Note: the PDK is modified. The flow below ran on IHP SG13G2 with a modified .lib file, in which the cells' delays, pin capacitances and power were randomly rescaled. The results are therefore not those of the original IHP SG13G2. The other PDK files (.lef, .gds, wire RC) are unchanged.

--- src/rtl/mult_sched.sv ---
// mult_sched: round-robin scheduler that shares one DW-bit multiplier among NREQ requesters.
// Optional handshake watchdog (o_err) is built when MULT_SCHED_TIMEOUT_EN is defined.
//   state | meaning
//   IDLE  | no work; waiting for any request
//   GRANT | round-robin pick, capture winner's operands
//   ISSUE | one-cycle start pulse to the multiplier
//   WAIT  | waiting for a fresh rising edge on i_ms_stop
//   RESP  | done pulse to the winner, rotate priority
module mult_sched #(
    parameter int DW   = 8,
    parameter int NREQ = 4,
    parameter int TMO  = 64
) (
    input  logic                 i_clk,
    input  logic                 i_rst,
    input  logic [NREQ-1:0]      i_req,
    input  logic [NREQ*DW-1:0]   i_multd,
    input  logic [NREQ*DW-1:0]   i_multr,
    output logic [NREQ-1:0]      o_gnt,
    output logic [NREQ-1:0]      o_done,
    output logic [2*DW:0]        o_result,
    output logic                 o_busy,
    output logic                 o_ms_start,
    output logic [DW-1:0]        o_ms_multd,
    output logic [DW-1:0]        o_ms_multr,
    input  logic [2*DW:0]        i_ms_rc,
    input  logic                 i_ms_stop
`ifdef MULT_SCHED_TIMEOUT_EN
    ,
    output logic                 o_err
`endif
);
    localparam int IW = $clog2(NREQ);

    if (NREQ < 2 || NREQ > 8 || TMO < 1) begin : g_bad_param
        $error("mult_sched: NREQ must be 2..8 and TMO at least 1");
    end

    typedef enum logic [2:0] {IDLE, GRANT, ISSUE, WAIT, RESP} state_t;

    state_t         state_q, state_d;
    logic [IW-1:0]  last_q, last_d;
    logic [IW-1:0]  win_q, win_d;
    logic [IW-1:0]  pick;
    logic           found;
    int             j;
    logic [DW-1:0]  multd_q, multd_d;
    logic [DW-1:0]  multr_q, multr_d;
    logic [2*DW:0]  result_q, result_d;
    logic           stop_q;
    logic           stop_rise;
`ifdef MULT_SCHED_TIMEOUT_EN
    localparam int CW = $clog2(TMO + 1);
    logic [CW-1:0]  cnt_q, cnt_d;
    logic           err_q, err_d;
`endif

    // A stop level left over from the previous operation must not complete this one.
    assign stop_rise = i_ms_stop & ~stop_q;

    always_comb begin
        found = 1'b0;
        pick  = '0;
        j     = 0;
        for (int i = 0; i < NREQ; i++) begin
            j = int'(last_q) + 1 + i;
            if (j >= NREQ) j = j - NREQ;
            if (!found && i_req[IW'(j)]) begin
                found = 1'b1;
                pick  = IW'(j);
            end
        end
    end

    always_comb begin
        state_d    = state_q;
        last_d     = last_q;
        win_d      = win_q;
        multd_d    = multd_q;
        multr_d    = multr_q;
        result_d   = result_q;
        o_gnt      = '0;
        o_done     = '0;
        o_ms_start = 1'b0;
`ifdef MULT_SCHED_TIMEOUT_EN
        cnt_d      = cnt_q;
        err_d      = err_q;
`endif
        case (state_q)
            IDLE: begin
                if (|i_req) state_d = GRANT;
            end
            GRANT: begin
                if (found) begin
                    o_gnt[pick] = 1'b1;
                    win_d       = pick;
                    multd_d     = i_multd[int'(pick)*DW +: DW];
                    multr_d     = i_multr[int'(pick)*DW +: DW];
                    state_d     = ISSUE;
                end else begin
                    state_d = IDLE;
                end
            end
            ISSUE: begin
                o_ms_start = 1'b1;
                state_d    = WAIT;
`ifdef MULT_SCHED_TIMEOUT_EN
                cnt_d      = '0;
`endif
            end
            WAIT: begin
                if (stop_rise) begin
                    result_d = i_ms_rc;
                    state_d  = RESP;
                end
`ifdef MULT_SCHED_TIMEOUT_EN
                else if (cnt_q == CW'(TMO - 1)) begin
                    err_d    = 1'b1;
                    result_d = '0;
                    state_d  = RESP;
                end else begin
                    cnt_d = cnt_q + CW'(1);
                end
`endif
            end
            RESP: begin
                o_done[win_q] = 1'b1;
                last_d        = win_q;
                state_d       = IDLE;
            end
            default: state_d = IDLE;
        endcase
    end

    always_ff @(posedge i_clk or negedge i_rst) begin
        if (!i_rst) begin
            state_q  <= IDLE;
            last_q   <= IW'(NREQ - 1);
            win_q    <= '0;
            multd_q  <= '0;
            multr_q  <= '0;
            result_q <= '0;
            stop_q   <= 1'b0;
`ifdef MULT_SCHED_TIMEOUT_EN
            cnt_q    <= '0;
            err_q    <= 1'b0;
`endif
        end else begin
            state_q  <= state_d;
            last_q   <= last_d;
            win_q    <= win_d;
            multd_q  <= multd_d;
            multr_q  <= multr_d;
            result_q <= result_d;
            stop_q   <= i_ms_stop;
`ifdef MULT_SCHED_TIMEOUT_EN
            cnt_q    <= cnt_d;
            err_q    <= err_d;
`endif
        end
    end

    assign o_busy     = (state_q != IDLE);
    assign o_result   = result_q;
    assign o_ms_multd = multd_q;
    assign o_ms_multr = multr_q;
`ifdef MULT_SCHED_TIMEOUT_EN
    assign o_err      = err_q;
`endif

endmodule

--- config.mk ---
export PLATFORM = ihp-sg13g2
export DESIGN_NAME = mult_sched
export DESIGN_NICKNAME = d
export VERILOG_FILES = /design/src/rtl/mult_sched.sv
export SDC_FILE = /design/constraint.sdc
export NUM_CORES = 1
export LEC_CHECK = 0
export ABC_AREA = 1
export BUFFER_PORTS_ARGS = -buffer_cell sg13g2_buf_4
export CAP_MARGIN = 30
export CORE_MARGIN = 18
export CORE_UTILIZATION = 39
export CTS_BUF_LIST = sg13g2_buf_8
export CTS_CLUSTER_DIAMETER = 100
export DETAILED_ROUTE_END_ITERATION = 8
export GPL_ROUTABILITY_DRIVEN = 0
export LIB_FILES = /design/modified/sg13g2_stdcell_typ_1p20V_25C.lib
export PLACE_DENSITY_LB_ADDON = 0.2
export SYNTH_ARGS = -nofsm -noshare
export SYNTH_HDL_FRONTEND = slang
export SYNTH_SLANG_ARGS = --single-unit
--- constraint.sdc ---
create_clock -name i_clk -period 1.4 [get_ports i_clk]
set_input_delay 0.28 -clock i_clk [delete_from_list [all_inputs] [get_ports i_clk]]
set_output_delay 0.28 -clock i_clk [all_outputs]
set_load 0.01 [all_outputs]
--- ihp-sg13g2_excerpts/config.mk ---
# From ihp-sg13g2/config.mk (excerpt)
# A value set with ?= is a default, which the design's own settings replace.
export DONT_USE_CELLS += \
sg13g2_lgcp_1 \
sg13g2_sighold \
sg13g2_slgcp_1 \
sg13g2_dfrbp_2
export CORE_MARGIN ?= 17.5
export PLACE_DENSITY ?= 0.65
export MIN_ROUTING_LAYER    ?= Metal2
export MAX_ROUTING_LAYER    ?= Metal5
--- ihp-sg13g2_excerpts/tech.lef ---
# From ihp-sg13g2/lef/sg13g2_tech.lef (excerpt)
LAYER Metal1
  TYPE ROUTING ;
  DIRECTION HORIZONTAL ;
  PITCH 0.42 ;
  WIDTH 0.16 ;
END Metal1
LAYER Metal2
  TYPE ROUTING ;
  DIRECTION VERTICAL ;
  PITCH 0.48 ;
  WIDTH 0.20 ;
END Metal2
LAYER Metal3
  TYPE ROUTING ;
  DIRECTION HORIZONTAL ;
  PITCH 0.42 ;
  WIDTH 0.20 ;
END Metal3
LAYER Metal4
  TYPE ROUTING ;
  DIRECTION VERTICAL ;
  PITCH 0.48 ;
  WIDTH 0.20 ;
END Metal4
LAYER Metal5
  TYPE ROUTING ;
  DIRECTION HORIZONTAL ;
  PITCH 0.42 ;
  WIDTH 0.20 ;
END Metal5
# From ihp-sg13g2/lef/sg13g2_stdcell.lef (excerpt)
SITE CoreSite
  CLASS CORE ;
  SIZE 0.48 BY 3.78 ;
END CoreSite
--- ihp-sg13g2_excerpts/setRC.tcl ---
# From ihp-sg13g2/setRC.tcl (excerpt)
# Resistance in kohm and capacitance in pF, per um of wire. Final timing uses extracted values instead.
set_layer_rc -layer Metal2 -resistance 2.53519E-03 -capacitance 1.69121E-04
set_layer_rc -layer Metal3 -resistance 1.54329E-03 -capacitance 1.82832E-04
set_layer_rc -layer Metal4 -resistance 6.31424E-04 -capacitance 1.66454E-04
set_layer_rc -layer Metal5 -resistance 6.84051E-04 -capacitance 8.57431E-05
set_wire_rc -signal -resistance 2.07259E-03 -capacitance 1.73072E-04
set_wire_rc -clock -resistance 2.48603E-03 -capacitance 1.44812E-04
--- ihp-sg13g2_excerpts/modified/cells.lib ---
/* Modified .lib (not the original IHP SG13G2 values) */
/* An excerpt, not the whole library; the values are the modified ones that the flow read. It holds,
   for a selection of cell families, the type with the most total area after synthesis (run 1). Some
   cells of the worst setup path after layout (run 1) are included. Some of that path's arcs have
   their delay table, with only the index points near the path's slews and loads. The other tables
   are samples, cut to their first index points. Everything else is left out. */
/* /design/modified/sg13g2_stdcell_typ_1p20V_25C.lib (modified) */
library (sg13g2_stdcell_typ_1p20V_25C) {
  delay_model : table_lookup;
  capacitive_load_unit (1,pf);
  leakage_power_unit : "1pW";
  time_unit : "1ns";
  voltage_unit : "1V";
  input_threshold_pct_fall : 50;
  input_threshold_pct_rise : 50;
  nom_voltage : 1.2;
  output_threshold_pct_fall : 50;
  output_threshold_pct_rise : 50;
  slew_lower_threshold_pct_fall : 20;
  slew_lower_threshold_pct_rise : 20;
  slew_upper_threshold_pct_fall : 80;
  slew_upper_threshold_pct_rise : 80;
  power_lut_template (POWER_7x7ds1) {
    variable_1 : input_transition_time;
    variable_2 : total_output_net_capacitance;
  }
  lu_table_template (TIMING_DELAY_7x7ds1) {
    variable_1 : input_net_transition;
    variable_2 : total_output_net_capacitance;
  }
  power_lut_template (passive_POWER_7x1ds1) {
    variable_1 : input_transition_time;
  }
  cell (sg13g2_a21oi_1) {
    area : 9.072;
    cell_leakage_power : 187.742;
    pin (Y) {
      direction : "output";
      function : "!((A1*A2)+B1)";
      timing () {
        related_pin : "A1";
        timing_sense : negative_unate;
        timing_type : combinational;
        cell_rise (TIMING_DELAY_7x7ds1) {
          index_1 ("0.0186, 0.0966, 0.174");
          index_2 ("0.001, 0.0234");
          values ( \
            "0.0464411, 0.176916", \
            "0.0719213, 0.20905", \
            "0.0858692, 0.236067" \
          );
        }
      }
    }
    pin (A1) {
      direction : "input";
      capacitance : 0.00298378;
      rise_capacitance : 0.00295606;
      fall_capacitance : 0.0030115;
    }
    pin (A2) {
      direction : "input";
      capacitance : 0.003019;
      rise_capacitance : 0.00306486;
      fall_capacitance : 0.00297313;
    }
    pin (B1) {
      direction : "input";
      capacitance : 0.00284951;
      rise_capacitance : 0.00291931;
      fall_capacitance : 0.00277971;
    }
  }
  cell (sg13g2_buf_1) {
    area : 7.2576;
    cell_leakage_power : 258.142;
    pin (X) {
      direction : "output";
      function : "A";
      timing () {
        related_pin : "A";
        timing_sense : positive_unate;
        timing_type : combinational;
        cell_rise (TIMING_DELAY_7x7ds1) {
          index_1 ("0.0186, 0.0966");
          index_2 ("0.0234, 0.039");
          values ( \
            "0.0634233, 0.0873901", \
            "0.0820754, 0.106081" \
          );
        }
      }
    }
    pin (A) {
      direction : "input";
      capacitance : 0.00244446;
      rise_capacitance : 0.00247615;
      fall_capacitance : 0.00241277;
    }
  }
  cell (sg13g2_dfrbpq_1) {
    area : 48.9888;
    cell_leakage_power : 995.506;
    pin (Q) {
      direction : "output";
      function : "IQ";
      timing () {
        related_pin : "CLK";
        timing_sense : non_unate;
        timing_type : rising_edge;
        cell_fall (TIMING_DELAY_7x7ds1) {
          index_1 ("0.0186, 0.0966");
          index_2 ("0.001, 0.0234");
          values ( \
            "0.129599, 0.175659", \
            "0.161191, 0.207357" \
          );
        }
      }
    }
    pin (CLK) {
      direction : "input";
      capacitance : 0.0034344;
      rise_capacitance : 0.00368199;
      fall_capacitance : 0.00314555;
      internal_power () {
        rise_power (passive_POWER_7x1ds1) {
          index_1 ("0.0186, 0.0966, 0.174");
          values ( \
            "0.0109363, 0.0105539, 0.01058" \
          );
        }
      }
    }
    pin (D) {
      direction : "input";
      capacitance : 0.00176033;
      rise_capacitance : 0.00174782;
      fall_capacitance : 0.00177285;
    }
    pin (RESET_B) {
      direction : "input";
      capacitance : 0.00630746;
      rise_capacitance : 0.00631977;
      fall_capacitance : 0.00629719;
    }
    ff (IQ,IQN) {
      clear : "RESET_B'";
      clocked_on : "CLK";
      next_state : "D";
    }
  }
  cell (sg13g2_inv_1) {
    area : 5.4432;
    cell_leakage_power : 81.9042;
    pin (Y) {
      direction : "output";
      function : "!(A)";
    }
    pin (A) {
      direction : "input";
      capacitance : 0.00326889;
      rise_capacitance : 0.00332789;
      fall_capacitance : 0.00320991;
    }
  }
  cell (sg13g2_inv_4) {
    area : 10.8864;
    pin (Y) {
      direction : "output";
      function : "!(A)";
      timing () {
        related_pin : "A";
        timing_sense : negative_unate;
        timing_type : combinational;
        cell_rise (TIMING_DELAY_7x7ds1) {
          index_1 ("0.0186, 0.0966, 0.174, 0.3294, 0.6408");
          index_2 ("0.001, 0.0936");
          values ( \
            "0.0138693, 0.07006", \
            "0.0257848, 0.105264", \
            "0.0315158, 0.133082", \
            "0.0381422, 0.17612", \
            "0.0454494, 0.238346" \
          );
        }
      }
    }
    pin (A) {
      direction : "input";
      capacitance : 0.0127921;
      rise_capacitance : 0.0130214;
      fall_capacitance : 0.0125626;
    }
  }
  cell (sg13g2_mux2_1) {
    area : 18.144;
    cell_leakage_power : 263.583;
    pin (X) {
      direction : "output";
      function : "(!S*A0)+(S*A1)";
      timing () {
        related_pin : "A0";
        timing_sense : positive_unate;
        timing_type : combinational;
        cell_rise (TIMING_DELAY_7x7ds1) {
          index_1 ("0.0186, 0.0966");
          index_2 ("0.001, 0.0234, 0.039");
          values ( \
            "0.0474351, 0.0898365, 0.116489", \
            "0.068758, 0.111359, 0.138069" \
          );
        }
      }
      internal_power () {
        related_pin : "S";
        rise_power (POWER_7x7ds1) {
          index_1 ("0.0186, 0.0966");
          index_2 ("0.001, 0.0234, 0.039");
          values ( \
            "0.0155213, 0.0161721, 0.0162191", \
            "0.0153651, 0.0159829, 0.0160828" \
          );
        }
      }
    }
    pin (A0) {
      direction : "input";
      capacitance : 0.00291958;
      rise_capacitance : 0.00296416;
      fall_capacitance : 0.00287498;
    }
    pin (A1) {
      direction : "input";
      capacitance : 0.00302884;
      rise_capacitance : 0.00307325;
      fall_capacitance : 0.00298444;
    }
    pin (S) {
      direction : "input";
      capacitance : 0.00530283;
      rise_capacitance : 0.00535142;
      fall_capacitance : 0.00525423;
    }
  }
  cell (sg13g2_nand2_1) {
    area : 7.2576;
    cell_leakage_power : 124.306;
    pin (Y) {
      direction : "output";
      function : "!(A*B)";
      internal_power () {
        related_pin : "B";
        rise_power (POWER_7x7ds1) {
          index_1 ("0.0186, 0.0966, 0.174");
          index_2 ("0.001, 0.0234");
          values ( \
            "0.00295395, 0.00317737", \
            "0.00272294, 0.00297123", \
            "0.00289911, 0.00287784" \
          );
        }
      }
    }
    pin (A) {
      direction : "input";
      capacitance : 0.00251076;
      rise_capacitance : 0.00254705;
      fall_capacitance : 0.00247447;
    }
    pin (B) {
      direction : "input";
      capacitance : 0.00259096;
      rise_capacitance : 0.00269355;
      fall_capacitance : 0.00248837;
    }
  }
  cell (sg13g2_nand2_2) {
    area : 10.8864;
    pin (Y) {
      direction : "output";
      function : "!(A*B)";
      timing () {
        related_pin : "A";
        timing_sense : negative_unate;
        timing_type : combinational;
        cell_rise (TIMING_DELAY_7x7ds1) {
          index_1 ("0.0186, 0.0966, 0.174");
          index_2 ("0.001, 0.0468");
          values ( \
            "0.0112446, 0.0476812", \
            "0.0214345, 0.0711436", \
            "0.0263581, 0.0896297" \
          );
        }
      }
    }
    pin (A) {
      direction : "input";
      capacitance : 0.00486471;
      rise_capacitance : 0.00494527;
      fall_capacitance : 0.00478416;
    }
    pin (B) {
      direction : "input";
      capacitance : 0.00497042;
      rise_capacitance : 0.00517851;
      fall_capacitance : 0.00476234;
    }
  }
  cell (sg13g2_nand3_1) {
    area : 9.072;
    pin (Y) {
      direction : "output";
      function : "!(A*B*C)";
      timing () {
        related_pin : "A";
        timing_sense : negative_unate;
        timing_type : combinational;
        cell_rise (TIMING_DELAY_7x7ds1) {
          index_1 ("0.0186, 0.0966, 0.174");
          index_2 ("0.001, 0.0234, 0.039");
          values ( \
            "0.0140902, 0.049163, 0.0729443", \
            "0.0271118, 0.0728024, 0.0973484", \
            "0.0335734, 0.0915877, 0.118962" \
          );
        }
      }
    }
    pin (A) {
      direction : "input";
      capacitance : 0.0025054;
      rise_capacitance : 0.00253669;
      fall_capacitance : 0.00247411;
    }
    pin (B) {
      direction : "input";
      capacitance : 0.00261826;
      rise_capacitance : 0.00270997;
      fall_capacitance : 0.00252654;
    }
    pin (C) {
      direction : "input";
      capacitance : 0.00259188;
      rise_capacitance : 0.00269722;
      fall_capacitance : 0.00248654;
    }
  }
  cell (sg13g2_nor2_1) {
    area : 7.2576;
    cell_leakage_power : 182.432;
    pin (Y) {
      direction : "output";
      function : "!(A+B)";
      timing () {
        related_pin : "A";
        timing_sense : negative_unate;
        timing_type : combinational;
        cell_rise (TIMING_DELAY_7x7ds1) {
          index_1 ("0.0186, 0.0966");
          index_2 ("0.001, 0.0234, 0.039");
          values ( \
            "0.0390115, 0.160813, 0.244307", \
            "0.0610179, 0.189757, 0.273533" \
          );
        }
      }
    }
    pin (A) {
      direction : "input";
      capacitance : 0.00331434;
      rise_capacitance : 0.00328328;
      fall_capacitance : 0.00334541;
    }
    pin (B) {
      direction : "input";
      capacitance : 0.00318178;
      rise_capacitance : 0.00326212;
      fall_capacitance : 0.00310142;
    }
  }
  cell (sg13g2_o21ai_1) {
    area : 9.072;
    cell_leakage_power : 246.948;
    pin (Y) {
      direction : "output";
      function : "!((A1+A2)*B1)";
      timing () {
        related_pin : "A1";
        timing_sense : negative_unate;
        timing_type : combinational;
        cell_rise (TIMING_DELAY_7x7ds1) {
          index_1 ("0.0186, 0.0966, 0.174");
          index_2 ("0.001, 0.0234");
          values ( \
            "0.0521364, 0.174429", \
            "0.0743717, 0.199705", \
            "0.0888295, 0.221337" \
          );
        }
      }
    }
    pin (A1) {
      direction : "input";
      capacitance : 0.0043493;
      rise_capacitance : 0.00446879;
      fall_capacitance : 0.00422981;
    }
    pin (A2) {
      direction : "input";
      capacitance : 0.00430937;
      rise_capacitance : 0.00455053;
      fall_capacitance : 0.00406822;
    }
    pin (B1) {
      direction : "input";
      capacitance : 0.00414042;
      rise_capacitance : 0.00425651;
      fall_capacitance : 0.00402434;
    }
  }
}
The following results are with the modified .lib, not the original.
== Word-level counts from Yosys, hierarchy flattened ==
Cells that the tools add are included.

* $add $sub $neg: 8
* Order comparisons: 12
* Equality and inequality tests: 6
* Shift-type cells: 2
* Muxes and demuxes: 36
* Bitwise gates (word level): 2
* Reductions and logical operators: 14

{| class="wikitable"
|+ Operators with widths
! kind !! count
|-
| $shiftx 32x6->8 || 2
|-
| $mux 2 || 9
|-
| $lt 2x4->1 const B || 4
|-
| $mux 1 || 15
|-
| $ge 4x3->1 const B || 3
|-
| $mux 4 || 3
|-
| $pmux 3 s4 || 1
|-
| $add 3x2->4 const B || 2
|-
| $bmux 1 s2 || 4
|-
| $sub 2x1->2 const B || 4
|-
| $eq 3x2->1 const B || 2
|-
| $lt 2x3->1 const B || 2
|-
| $mux 3 || 2
|-
| $reduce_and 2->1 || 3
|-
| $logic_and 1x1->1 || 5
|-
| $add 3x1->4 const B || 1
|-
| $demux 1 s2 || 2
|-
| $ge 2x1->1 const B || 2
|-
| $ne 2x2->1 const B || 2
|-
| $reduce_or 4->1 || 1
|-
| $add 2x1->3 const B || 1
|-
| $eq 3x1->1 const B || 1
|-
| $eq 3x3->1 const B || 1
|-
| $ge 3x3->1 const B || 1
|-
| other kinds (5) || 7
|}

* Bits in registers: 41
* Output and inout port bits: 43
* Word-level logic and storage cells: 87

== Logic depth before layout (Yosys ltp) ==
Gate-level depths: netlist (run 1).

* Depth after elaboration: 22
* Depth in mapped cells: 18

== Least setup slack after synthesis (run 1) ==
Ideal clock, no wire load.

* Kind: input to output
* From: input i_req[1]
* To: output o_gnt[0]
* Arrival time: 694 ps
* Required time: 1120 ps
* Slack: 426 ps
* Stages on the path: 14
* Buffers on the path: 2
* Path through: nand2_1 > nand2_2 > nand2_1 > nand2_2 > inv_2 > nand2_1 > nand3_1 > buf_2 > nand2_2 > buf_2 > nand2_1 > inv_1 > nand2_1 > inv_1

* Word-level cells in the longest chain between the ends: 19

{| class="wikitable"
|+ Ends and longest elaborated chain
! what !! line !! source
|-
| from (decl) || 16 || <nowiki>input logic [NREQ-1:0] i_req,</nowiki>
|-
| $bmux 1 s2 || 68 || <nowiki>if (!found && i_req[IW'(j)]) begin</nowiki>
|-
| $mux 1 (implied by the code) (2 in series) || 68 ||
|-
| $mux 1 || 68 ||
|-
| $logic_not 1->1 || 68 ||
|-
| $logic_and 1x1->1 || 68 ||
|-
| $mux 1 || 68 ||
|-
| $logic_not 1->1 || 68 ||
|-
| $logic_and 1x1->1 || 68 ||
|-
| [2 not listed] || n/a ||
|-
| $logic_and 1x1->1 || 68 ||
|-
| $mux 2 || 68 ||
|-
| $lt 2x3->1 (implied by the code) or $ge 2x1->1 (tied branches) || 95 || <nowiki>o_gnt[pick] = 1'b1;</nowiki>
|-
| $logic_and 1x1->1 (implied by the code) || 95 ||
|-
| $mux 1 (implied by the code) || 95 ||
|-
| $demux 1 s2 || 95 ||
|-
| $mux 4 * || 94 || <nowiki>if (found) begin</nowiki>
|-
| $mux 4 * || 89 || <nowiki>case (state_q)</nowiki>
|-
| to (decl) || 19 || <nowiki>output logic [NREQ-1:0] o_gnt,</nowiki>
|}

Mark *: on every way between the ends. The rest lies on a longest branch, timed or not. The select of a mux whose other input is x is not followed.

== Worst setup path in the final report (run 1) ==
* From: register last_q[0]
* To: output o_gnt[1]

* Word-level cells in the longest chain between the ends: 22

{| class="wikitable"
|+ Ends and longest elaborated chain
! what !! line !! source
|-
| from (decl) || 42 || <nowiki>logic [IW-1:0] last_q, last_d;</nowiki>
|-
| from (signal assigned) || 138 || <nowiki>last_q <= IW'(NREQ - 1);</nowiki>
|-
| from (signal assigned) || 150 || <nowiki>last_q <= last_d;</nowiki>
|-
| $add 2x1->3 * || 66 || <nowiki>j = int'(last_q) + 1 + i;</nowiki>
|-
| parallel branches: the longest is 19 deep, another holds $add 3x1->4 || n/a ||
|-
| $mux 4 * || 94 ||
|-
| $mux 4 * || 89 ||
|}

Every way passes the cells marked *. The select of a mux whose other input is x is not followed.

== Cells and area after synthesis (run 1), for the excerpt's cell types ==
{| class="wikitable"
|+ Instances and area
! cell type !! count !! area of all instances (um2)
|-
| dfrbpq_1 || 41 || 2008.5
|-
| nand2_1 || 122 || 885.4
|-
| nand3_1 || 61 || 553.4
|-
| mux2_1 || 17 || 308.4
|-
| inv_1 || 45 || 244.9
|-
| nand2_2 || 10 || 108.9
|-
| buf_1 || 11 || 79.8
|-
| o21ai_1 || 4 || 36.3
|-
| inv_4 || 3 || 32.7
|-
| nor2_1 || 2 || 14.5
|-
| a21oi_1 || 1 || 9.1
|-
| other types (7) || 48 || 489.9
|-
| total || 365 || 4771.9
|}

== Slew, load and delay along the final worst setup path (run 1) ==
With extracted wires. A load is pins plus wire; the timer also models wire resistance, so a delay can differ from the table's value at that load.

* Kind: register to output
* Clock arrival at the launching flip-flop: 0.0899 ns

{| class="wikitable"
|+ Arcs
! cell type !! timing arc !! edge in and out !! wire delay to the input (ns) !! input transition (ns) !! fanout !! output load (pF) !! cell delay (ns)
|-
| dfrbpq_1 || CLK to Q || rise to fall || 0.0000 || 0.0164 || 4 || 0.0231 || 0.1741
|-
| inv_4 || A to Y || fall to rise || 0.0001 || 0.0648 || 2 || 0.0058 || 0.0245
|-
| buf_1 || A to X || rise to rise || 0.0000 || 0.0182 || 8 || 0.0356 || 0.0817
|-
| nand2_1 || A to Y || rise to fall || 0.0007 || 0.0828 || 1 || 0.0059 || 0.0401
|-
| nand2_2 || A to Y || fall to rise || 0.0000 || 0.0300 || 2 || 0.0100 || 0.0203
|-
| nand2_1 || A to Y || rise to fall || 0.0001 || 0.0183 || 1 || 0.0057 || 0.0274
|-
| nand2_2 || B to Y || fall to rise || 0.0000 || 0.0246 || 2 || 0.0130 || 0.0242
|-
| inv_2 || A to Y || rise to fall || 0.0002 || 0.0215 || 3 || 0.0108 || 0.0246
|-
| nand3_1 || A to Y || fall to rise || 0.0002 || 0.0185 || 1 || 0.0031 || 0.0173
|-
| nand3_1 || B to Y || rise to fall || 0.0000 || 0.0175 || 7 || 0.0392 || 0.1547
|-
| inv_4 || A to Y || fall to rise || 0.0007 || 0.1839 || 8 || 0.0378 || 0.0728
|-
| nand3_1 || B to Y || rise to fall || 0.0002 || 0.0604 || 1 || 0.0042 || 0.0479
|-
| inv_1 || A to Y || fall to rise || 0.0000 || 0.0339 || 1 || 0.0066 || 0.0346
|-
| buf_4 || A to X || rise to rise || 0.0001 || 0.0303 || 1 || 0.0142 || 0.0483
|}

* Arrival time: 0.8849 ns
* Required time: 1.1200 ns
* Slack: 0.2351 ns

The following results are with the modified .lib, not the original.
==> qor.tcl, run 1 <==
set qor(place.detailed.hpwl_um) 10530
set qor(clock_insertion_delay_at_the_later_pin_of_the_skew_report_ns) 0.09
set qor(synth_cells) 365
set qor(power-per-cell-area_nw_per_um2) 1030
set qor(clock_tree.buffer_depth) 2
set qor(setup_tns_ns) 0
set qor(maxSlewViolCount) 0
set qor(setup_repair_after_global_routing_missed_its_margin) {false}
set qor(ys_seq_area_share_pct) 42.09
set qor(cts_repair_resize_count) 0
set qor(crit_type) {reg -> out}
set qor(maxSlewHeadroom_pct) 92.56
set qor(postCtsHoldBufs) 0
set qor(post_synthesis_instance_area_um2) 4772
set qor(first_global_vias) 2828
set qor(synth.largest_area_cell) {dfrbpq_1}
set qor(antenna_cells) 0
set qor(port_buffers) 130
set qor(initial_core_util_pct) 39.60
set qor(ys_warn_count) 1
set qor(cp-end-kind) {primary output}
set qor(wl_metal4_um) 239
set qor(cts_htree_levels) 3
set qor(cp.required_ns) 1.12
set qor(synthesized_area_fraction_occupied_by_xor_and_xnor_cells_pct) 0
set qor(synth_simple_gate_area_share_pct) 40.23
set qor(final_core_utilization_pct) 58.00
set qor(yosys_register_bits) 41
set qor(total_setup_violations_reported_at_the_end_of_the_flow) 0
set qor(timing.reg2reg.worst_path_depth) 18
set qor(outcome) {finished clean}
set qor(postCtsSetupRepairBufs) 0
set qor(route.antenna.remaining_nets) 0
set qor(timing.fmax_mhz) 858.5
set qor(cts.clk_slew.worst_paths_ns) 0.02
set qor(fin_nets) 611
set qor(layout-drive-gt1-share_pct) 29.55
set qor(areaGrowthSynthToFinish_pct) 46.46
set qor(die_w_um) 146.6
set qor(synth_comb_area_leader) {simple AND/OR/NAND/NOR gates}
set qor(design.core.area_um2) 12050
set qor(area_fraction_in_compound_gates_after_synthesis_pct) 0.9506
set qor(max_clock_skew_ns) 0.002189
set qor(total_leakage_power_uw) 0.6138
set qor(critical_path.endpoint) {o_gnt[1]}
set qor(worst_hold_path.num_cells) 2
set qor(critPathLaunchType) {flop}
set qor(routedLengthmetal2_um) 7080
set qor(die_height_um) 146.6
set qor(syn_area_per_cell_um2) 13.07
set qor(final_critical_path_setup_slack_ns) 0.2351
set qor(setup.worst_path.start) {last_q[0]}
set qor(worst_slew_pin_slew_ns) 0.1866
set qor(worst-path-max-fanout) 8
set qor(route.metal3.wl_um) 4956
set qor(synthDominantCellAreaShare_pct) 42.09
set qor(maxCapViolations) 0
set qor(finalWirelength_um) 12280
set qor(number_of_design_rule_violations_left_after_detail_routing) 0
set qor(cts-root-buf) {buf_8}
set qor(wl_per_cell_um) 23.25
set qor(crit-reg2reg-capture) {o_ms_multd[7]}
set qor(pins_over_their_fanout_limit) 0
set qor(reg2reg_from) {last_q[0]}
set qor(critical_path_arrival_ns) 0.88
set qor(worst_voltage_drop_across_the_vdd_grid_mv) 22.17
set qor(final_cell_count_no_fill) 528
set qor(rrSetupSlack_ns) 0.30
set qor(post_layout_min_period_ns) 1.165
set qor(tapcells_inserted) 0
set qor(syn-num-nets) 453
set qor(ys_top_cells_by_area) {dfrbpq_1 (42%), nand2_1 (19%), nand3_1 (12%), mux2_1 (6.5%), inv_1 (5.1%)}
set qor(grt_first_pass_wirelength_um) 19200
set qor(groute.usage.overall_pct) 7.991
set qor(finalHoldWorstSlack_ns) 0.2131
set qor(report.final.hold_viol_count) 0
set qor(dr.first_iter.drc_count) 120
set qor(drtPass1Iterations) 4
set qor(route.detailed.vias_per_inst) 5.229
set qor(synth.distinct_cells) 18
set qor(preCtsSetupSlack_ns) 0.2754
set qor(cts.sink_count) 41
set qor(maximum_number_of_pins_on_one_net_before_global_route_repair) 9
set qor(timing.hold.worst.class) {reg -> reg}
set qor(synthMuxAreaShare_pct) 6.464
set qor(grt.overflow.total) 0
set qor(cts_tree) {built}
set qor(detailroute.via_count) 2761
set qor(grt_antenna_before_repair) 0
set qor(tritoncts.num_buffers) 9
set qor(final_min_period_over_clock_period_pct) 83.20
set qor(boundaryPins) 131
set qor(die_area_um2) 21500
set qor(core.rowCount) 29
set qor(placed_instances) 512
==> metrics by stage <==
| stage | cell area (um^2) | power (uW) |
|---|---|---|
| after detailed placement | 6739 | 6346 |
| after global routing | 6989 | 7770 |
| after CTS | 6989 | 7250 |
| after floorplan | 4772 | 4941 |
| after global placement | 6739 | 6292 |
| final | 6989 | 7202 |
==> how the worst min path moves through the flow <==
stage | from | to | slack (ns)
finish | o_ms_multd[2] | o_ms_multd[2] | 0.21
global route | o_ms_multd[1] | o_ms_multd[1] | 0.22
CTS | o_ms_multd[2] | o_ms_multd[2] | 0.22
detailed placement | o_ms_multd[3] | o_ms_multd[3] | 0.21
global placement | o_ms_multr[1] | o_ms_multr[1] | 0.21
floorplan | o_ms_multd[1] | o_ms_multd[1] | 0.22
==> where the power goes <==
group	total (uW)	internal (uW)	switching, uW
sequential	2540	2330	210
combinational	3780	2000	1780
clock	884	534	350
total	7200	4860	2340
==> state kept, by name, indices dropped and copies added (netlist names) <==
register,cells
o_result,17
o_ms_multr,8
win_q,2
state_q,3
o_ms_multd,8
stop_q,1
last_q,2
==> synthesized netlist by cell type <==
cell type / count
buf_2: 7
nor3_1: 1
nor2_1: 2
inv_2: 3
buf_8: 2
buf_1: 11
o21ai_1: 4
nand2b_1: 17
nor2b_1: 1
inv_1: 45
mux2_1: 17
inv_4: 3
nand2_1: 122
a21oi_1: 1
nand2_2: 10
nand4_1: 17
nand3_1: 61
dfrbpq_1: 41
==> cells by family after synthesis <==
group | after synthesis
multiplexers | 17
AND/OR/NAND/NOR | 231
AO/OA/AOI/OAI | 5
buffers and inverters | 71
flip-flops | 41
==> critical path: stages (launching register included) <==
cell	delay [ns]
dfrbpq_1	0.17
inv_4	0.02
buf_1	0.08
nand2_1	0.04
nand2_2	0.02
nand2_1	0.03
nand2_2	0.02
inv_2	0.02
nand3_1	0.02
nand3_1	0.15
inv_4	0.07
nand3_1	0.05
inv_1	0.03
buf_4	0.05
==> per-layer routing <==
layer	part of all wire, %	vias to the layer above	global-route usage, %
Metal1	-	1515	-
Metal2	58	1192	21.90
Metal3	40	54	11.40
Metal4	1.9	0	0
Metal5	0	-	0
==> layout make-up <==
cell class / count / area [um^2]
inverters: 51 / 299.4
clock buffers: 9 / 212.3
repair buffers: 167 / 2157
clock inverters: 7 / 38.10
flip-flops and latches: 41 / 2009
multi-input cells: 253 / 2273
fillers: 696 / 5060
==> placed cells by master, fill, tap and decap left out, drive strengths merged <==
| cell | instances |
|---|---|
| a21oi | 1 |
| buf | 176 |
| dfrbpq | 41 |
| inv | 58 |
| mux2 | 17 |
| nand2 | 132 |
| nand2b | 17 |
| nand3 | 61 |
| nand4 | 17 |
| nor2 | 2 |
| nor2b | 1 |
| nor3 | 1 |
| o21ai | 4 |
(Power assumes the default switching activity.)
==> run 2, diff against run 1 <==
--- a/config.mk
+++ b/config.mk
@@ -5,7 +5,7 @@
 export SDC_FILE = /design/constraint.sdc
 export NUM_CORES = 1
 export LEC_CHECK = 0
-export ABC_AREA = 1
+export ABC_AREA = 0
 export BUFFER_PORTS_ARGS = -buffer_cell sg13g2_buf_4
 export CAP_MARGIN = 30
 export CORE_MARGIN = 18
==> constraint.sdc (replaced) <==
create_clock -name i_clk -period 1.15 [get_ports i_clk]
set_input_delay 0.23 -clock i_clk [delete_from_list [all_inputs] [get_ports i_clk]]
set_output_delay 0.23 -clock i_clk [all_outputs]
set_load 0.01 [all_outputs]
The following results are with the modified .lib, not the original.
==> qor.tcl, run 2 <==
set qor(postCtsSetupRepairBufs) 0
set qor(total_leakage_power_uw) 0.5850
set qor(postCtsHoldBufs) 0
set qor(maxSlewViolCount) 0
set qor(outcome) {finished clean}
set qor(number_of_flip_flops_under_the_largest_register_name) 17
set qor(tritoncts.num_buffers) 9
set qor(maximum_number_of_pins_on_one_net_before_global_route_repair) 9
set qor(wl_per_cell_um) 26.93
set qor(clock_tree.buffer_depth) 2
set qor(clock_insertion_delay_at_the_later_pin_of_the_skew_report_ns) 0.09
set qor(synth_simple_gate_area_share_pct) 11.95
set qor(power-per-cell-area_nw_per_um2) 1150
set qor(areaGrowthSynthToFinish_pct) 47.97
set qor(cts_repair_resize_count) 0
set qor(final_core_utilization_pct) 58.75
set qor(worst-path-max-fanout) 6
set qor(initial_core_util_pct) 39.70
set qor(intPower_uw) 5666
set qor(ys_warn_count) 1
set qor(drtPass1Iterations) 4
set qor(synth_comb_area_leader) {compound AO/OA/AOI/OAI gates}
set qor(fin_nets) 507
set qor(pins_over_their_fanout_limit) 0
set qor(die_area_um2) 20490
set qor(final_min_period_over_clock_period_pct) 88.98
set qor(setup_repair_after_global_routing_missed_its_margin) {false}
set qor(placed_instances) 408
set qor(number_of_design_rule_violations_left_after_detail_routing) 0
set qor(p_sw_share_pct) 25.65
set qor(power.switching_uw) 1955
set qor(groute.usage.overall_pct) 7.757
set qor(maxSlewHeadroom_pct) 91.45
set qor(ys_top_cells_by_area) {dfrbpq_1 (45%), mux2_1 (11%), a21o_1 (5.7%), a221oi_1 (5.5%), inv_1 (4.6%)}
set qor(synth.distinct_cells) 26
set qor(timing.fmax_mhz) 977.2
set qor(ys_seq_area_share_pct) 44.86
set qor(synth_cells) 260
set qor(layout-drive-gt1-share_pct) 37.26
set qor(critical_path_arrival_ns) 0.79
set qor(grt.metal4_usage_pct) 0
set qor(synth_top_flop_cell) {dfrbpq_1}
set qor(preCtsSetupSlack_ns) 0.06992
set qor(grt.overflow.total) 0
set qor(tapcells_inserted) 0
set qor(maxCapViolations) 0
set qor(synth.largest_area_cell) {dfrbpq_1}
set qor(global_routing_s_busiest_layer) {Metal2}
set qor(cts.clk_slew.worst_paths_ns) 0.02
set qor(cts_tree) {built}
set qor(worst_voltage_drop_across_the_vdd_grid_mv) 9.538
set qor(post_synthesis_instance_area_um2) 4478
set qor(grt.metal3_usage_pct) 12.91
set qor(first_global_vias) 2580
set qor(critPathLaunchType) {flop}
set qor(antenna_cells) 0
set qor(finalWirelength_um) 11420
set qor(clockPowerShare_pct) 14.4
set qor(final_cell_count_no_fill) 424
set qor(report.final.hold_viol_count) 0
set qor(synthDominantCellAreaShare_pct) 44.86
set qor(port_buffers) 130
set qor(synthMuxAreaShare_pct) 13.66
set qor(core.rowCount) 28
set qor(cp.required_ns) 0.92
set qor(commonest_non_fill_non_tap_cells_in_the_layout) {buf_4 (130), inv_1 (45), dfrbpq_1 (41)}
set qor(setup_tns_ns) 0
set qor(area_fraction_in_compound_gates_after_synthesis_pct) 18.67
set qor(grt_first_pass_wirelength_um) 17170
set qor(detailroute.via_count) 2340
set qor(post_layout_min_period_ns) 1.023
set qor(worst_slew_pin_slew_ns) 0.2144
set qor(cts.sink_count) 41
set qor(final_critical_path_setup_slack_ns) 0.1267
set qor(dr.first_iter.drc_count) 154
set qor(cp-end-kind) {primary output}
set qor(yosys-top-cells-count) {dfrbpq_1 (41), inv_1 (38), mux2_1 (26)}
set qor(layout.cells.most_common) {buf_4}
set qor(route.antenna.remaining_nets) 0
set qor(seq_power_share_pct) 41.3
set qor(syn_area_per_cell_um2) 17.22
set qor(synthesized_area_fraction_occupied_by_xor_and_xnor_cells_pct) 0
set qor(place.detailed.hpwl_um) 9603
set qor(design.core.area_um2) 11280
set qor(route.detailed.vias_per_inst) 5.519
set qor(cts-root-buf) {buf_8}
set qor(boundaryPins) 131
set qor(grt_antenna_before_repair) 0
set qor(die_height_um) 143.2
set qor(total_setup_violations_reported_at_the_end_of_the_flow) 0
set qor(crit_type) {reg -> out}
set qor(die_w_um) 143.2
set qor(global_route.usage.metal2_pct) 18.74
set qor(yosys_register_bits) 41
set qor(synthMostInstantiatedCell) {dfrbpq_1}
set qor(combinational_cell_fraction_of_total_power_pct) 44.3
set qor(timing.hold.worst.class) {in -> reg}
set qor(max_clock_skew_ns) 0.001992
set qor(cts_htree_levels) 3
set qor(syn-num-nets) 348
[run 2: cell types whose count changed after synthesis, sizes merged, moves of 6 or more]
cell / before / now
a22oi: 0 / 17
inv: 51 / 38
mux2: 17 / 33
nand2b: 17 / 6
a221oi: 0 / 17
nand2: 132 / 7
nand4: 17 / 0
a21o: 0 / 20
nor2b: 1 / 11
a21oi: 1 / 7
nand3: 61 / 17
[run 2: logic make-up (layout without fill, tap and decap cells)]
family | after synthesis | after routing
flip-flops | 41 | 41
AND/OR/NAND/NOR | 60 | 60
buffers and inverters | 56 | 220
multiplexers | 33 | 33
AO/OA/AOI/OAI | 70 | 70
[run 2: metal layers]
| layer | wire [um] | share of wire, % |
|---|---|---|
| Metal5 | 0 | 0 |
| Metal4 | 207 | 1.8 |
| Metal3 | 5455 | 48 |
| Metal2 | 5757 | 50 |
[run 2: path summary, 6_finish.rpt]
path                        startpoint  slack, ns       endpoint  cells past startpoint
setup / recovery            state_q[0]       0.13       o_gnt[0]                      5
hold / removal               i_ms_stop       0.20         stop_q                      1
setup reg to reg             last_q[1]       0.15  o_ms_multr[1]                      6
hold reg to reg            o_result[1]       0.24    o_result[1]                      1
max in group asynchronous        i_rst       0.63    o_result[1]                      3
min in group asynchronous        i_rst       0.29  o_ms_multd[4]                      1
[run 2: final cells by class]
class,instances,area (um^2)
repair buffers,166,2177
clock inverters,7,38.10
flip-flops and latches,41,2009
inverters,38,206.8
fillers,615,4652
clock buffers,9,212.3
multi-input cells,163,1983
[run 2: power groups by stage]
stage / Combinational, uW / Sequential [uW] / Clock (uW)
after floorplan: 2100 / 3190 / 0
after global placement: 3380 / 3150 / 0
after detailed placement: 3410 / 3160 / 0
after CTS: 3420 / 3160 / 1120
after global routing: 3650 / 3220 / 1180
final: 3380 / 3150 / 1090
[run 2: stage by stage]
step                      total power [uW]  hold slack [ns]  cell area [um^2]
after detailed placement              6572           0.2353              6376
after floorplan                       5287           0.2222              4478
after CTS                             7694           0.1980              6626
after global placement                6529           0.2346              6376
after global routing                  8058           0.1945              6626
final                                 7622           0.2019              6626
[run 2: worst max-delay path, cell delays in order (launching register included)]
cell	delay, ns
dfrbpq_1	0.19
nor2b_1	0.13
nand2b_1	0.08
or2_1	0.16
nor2b_1	0.08
buf_4	0.06
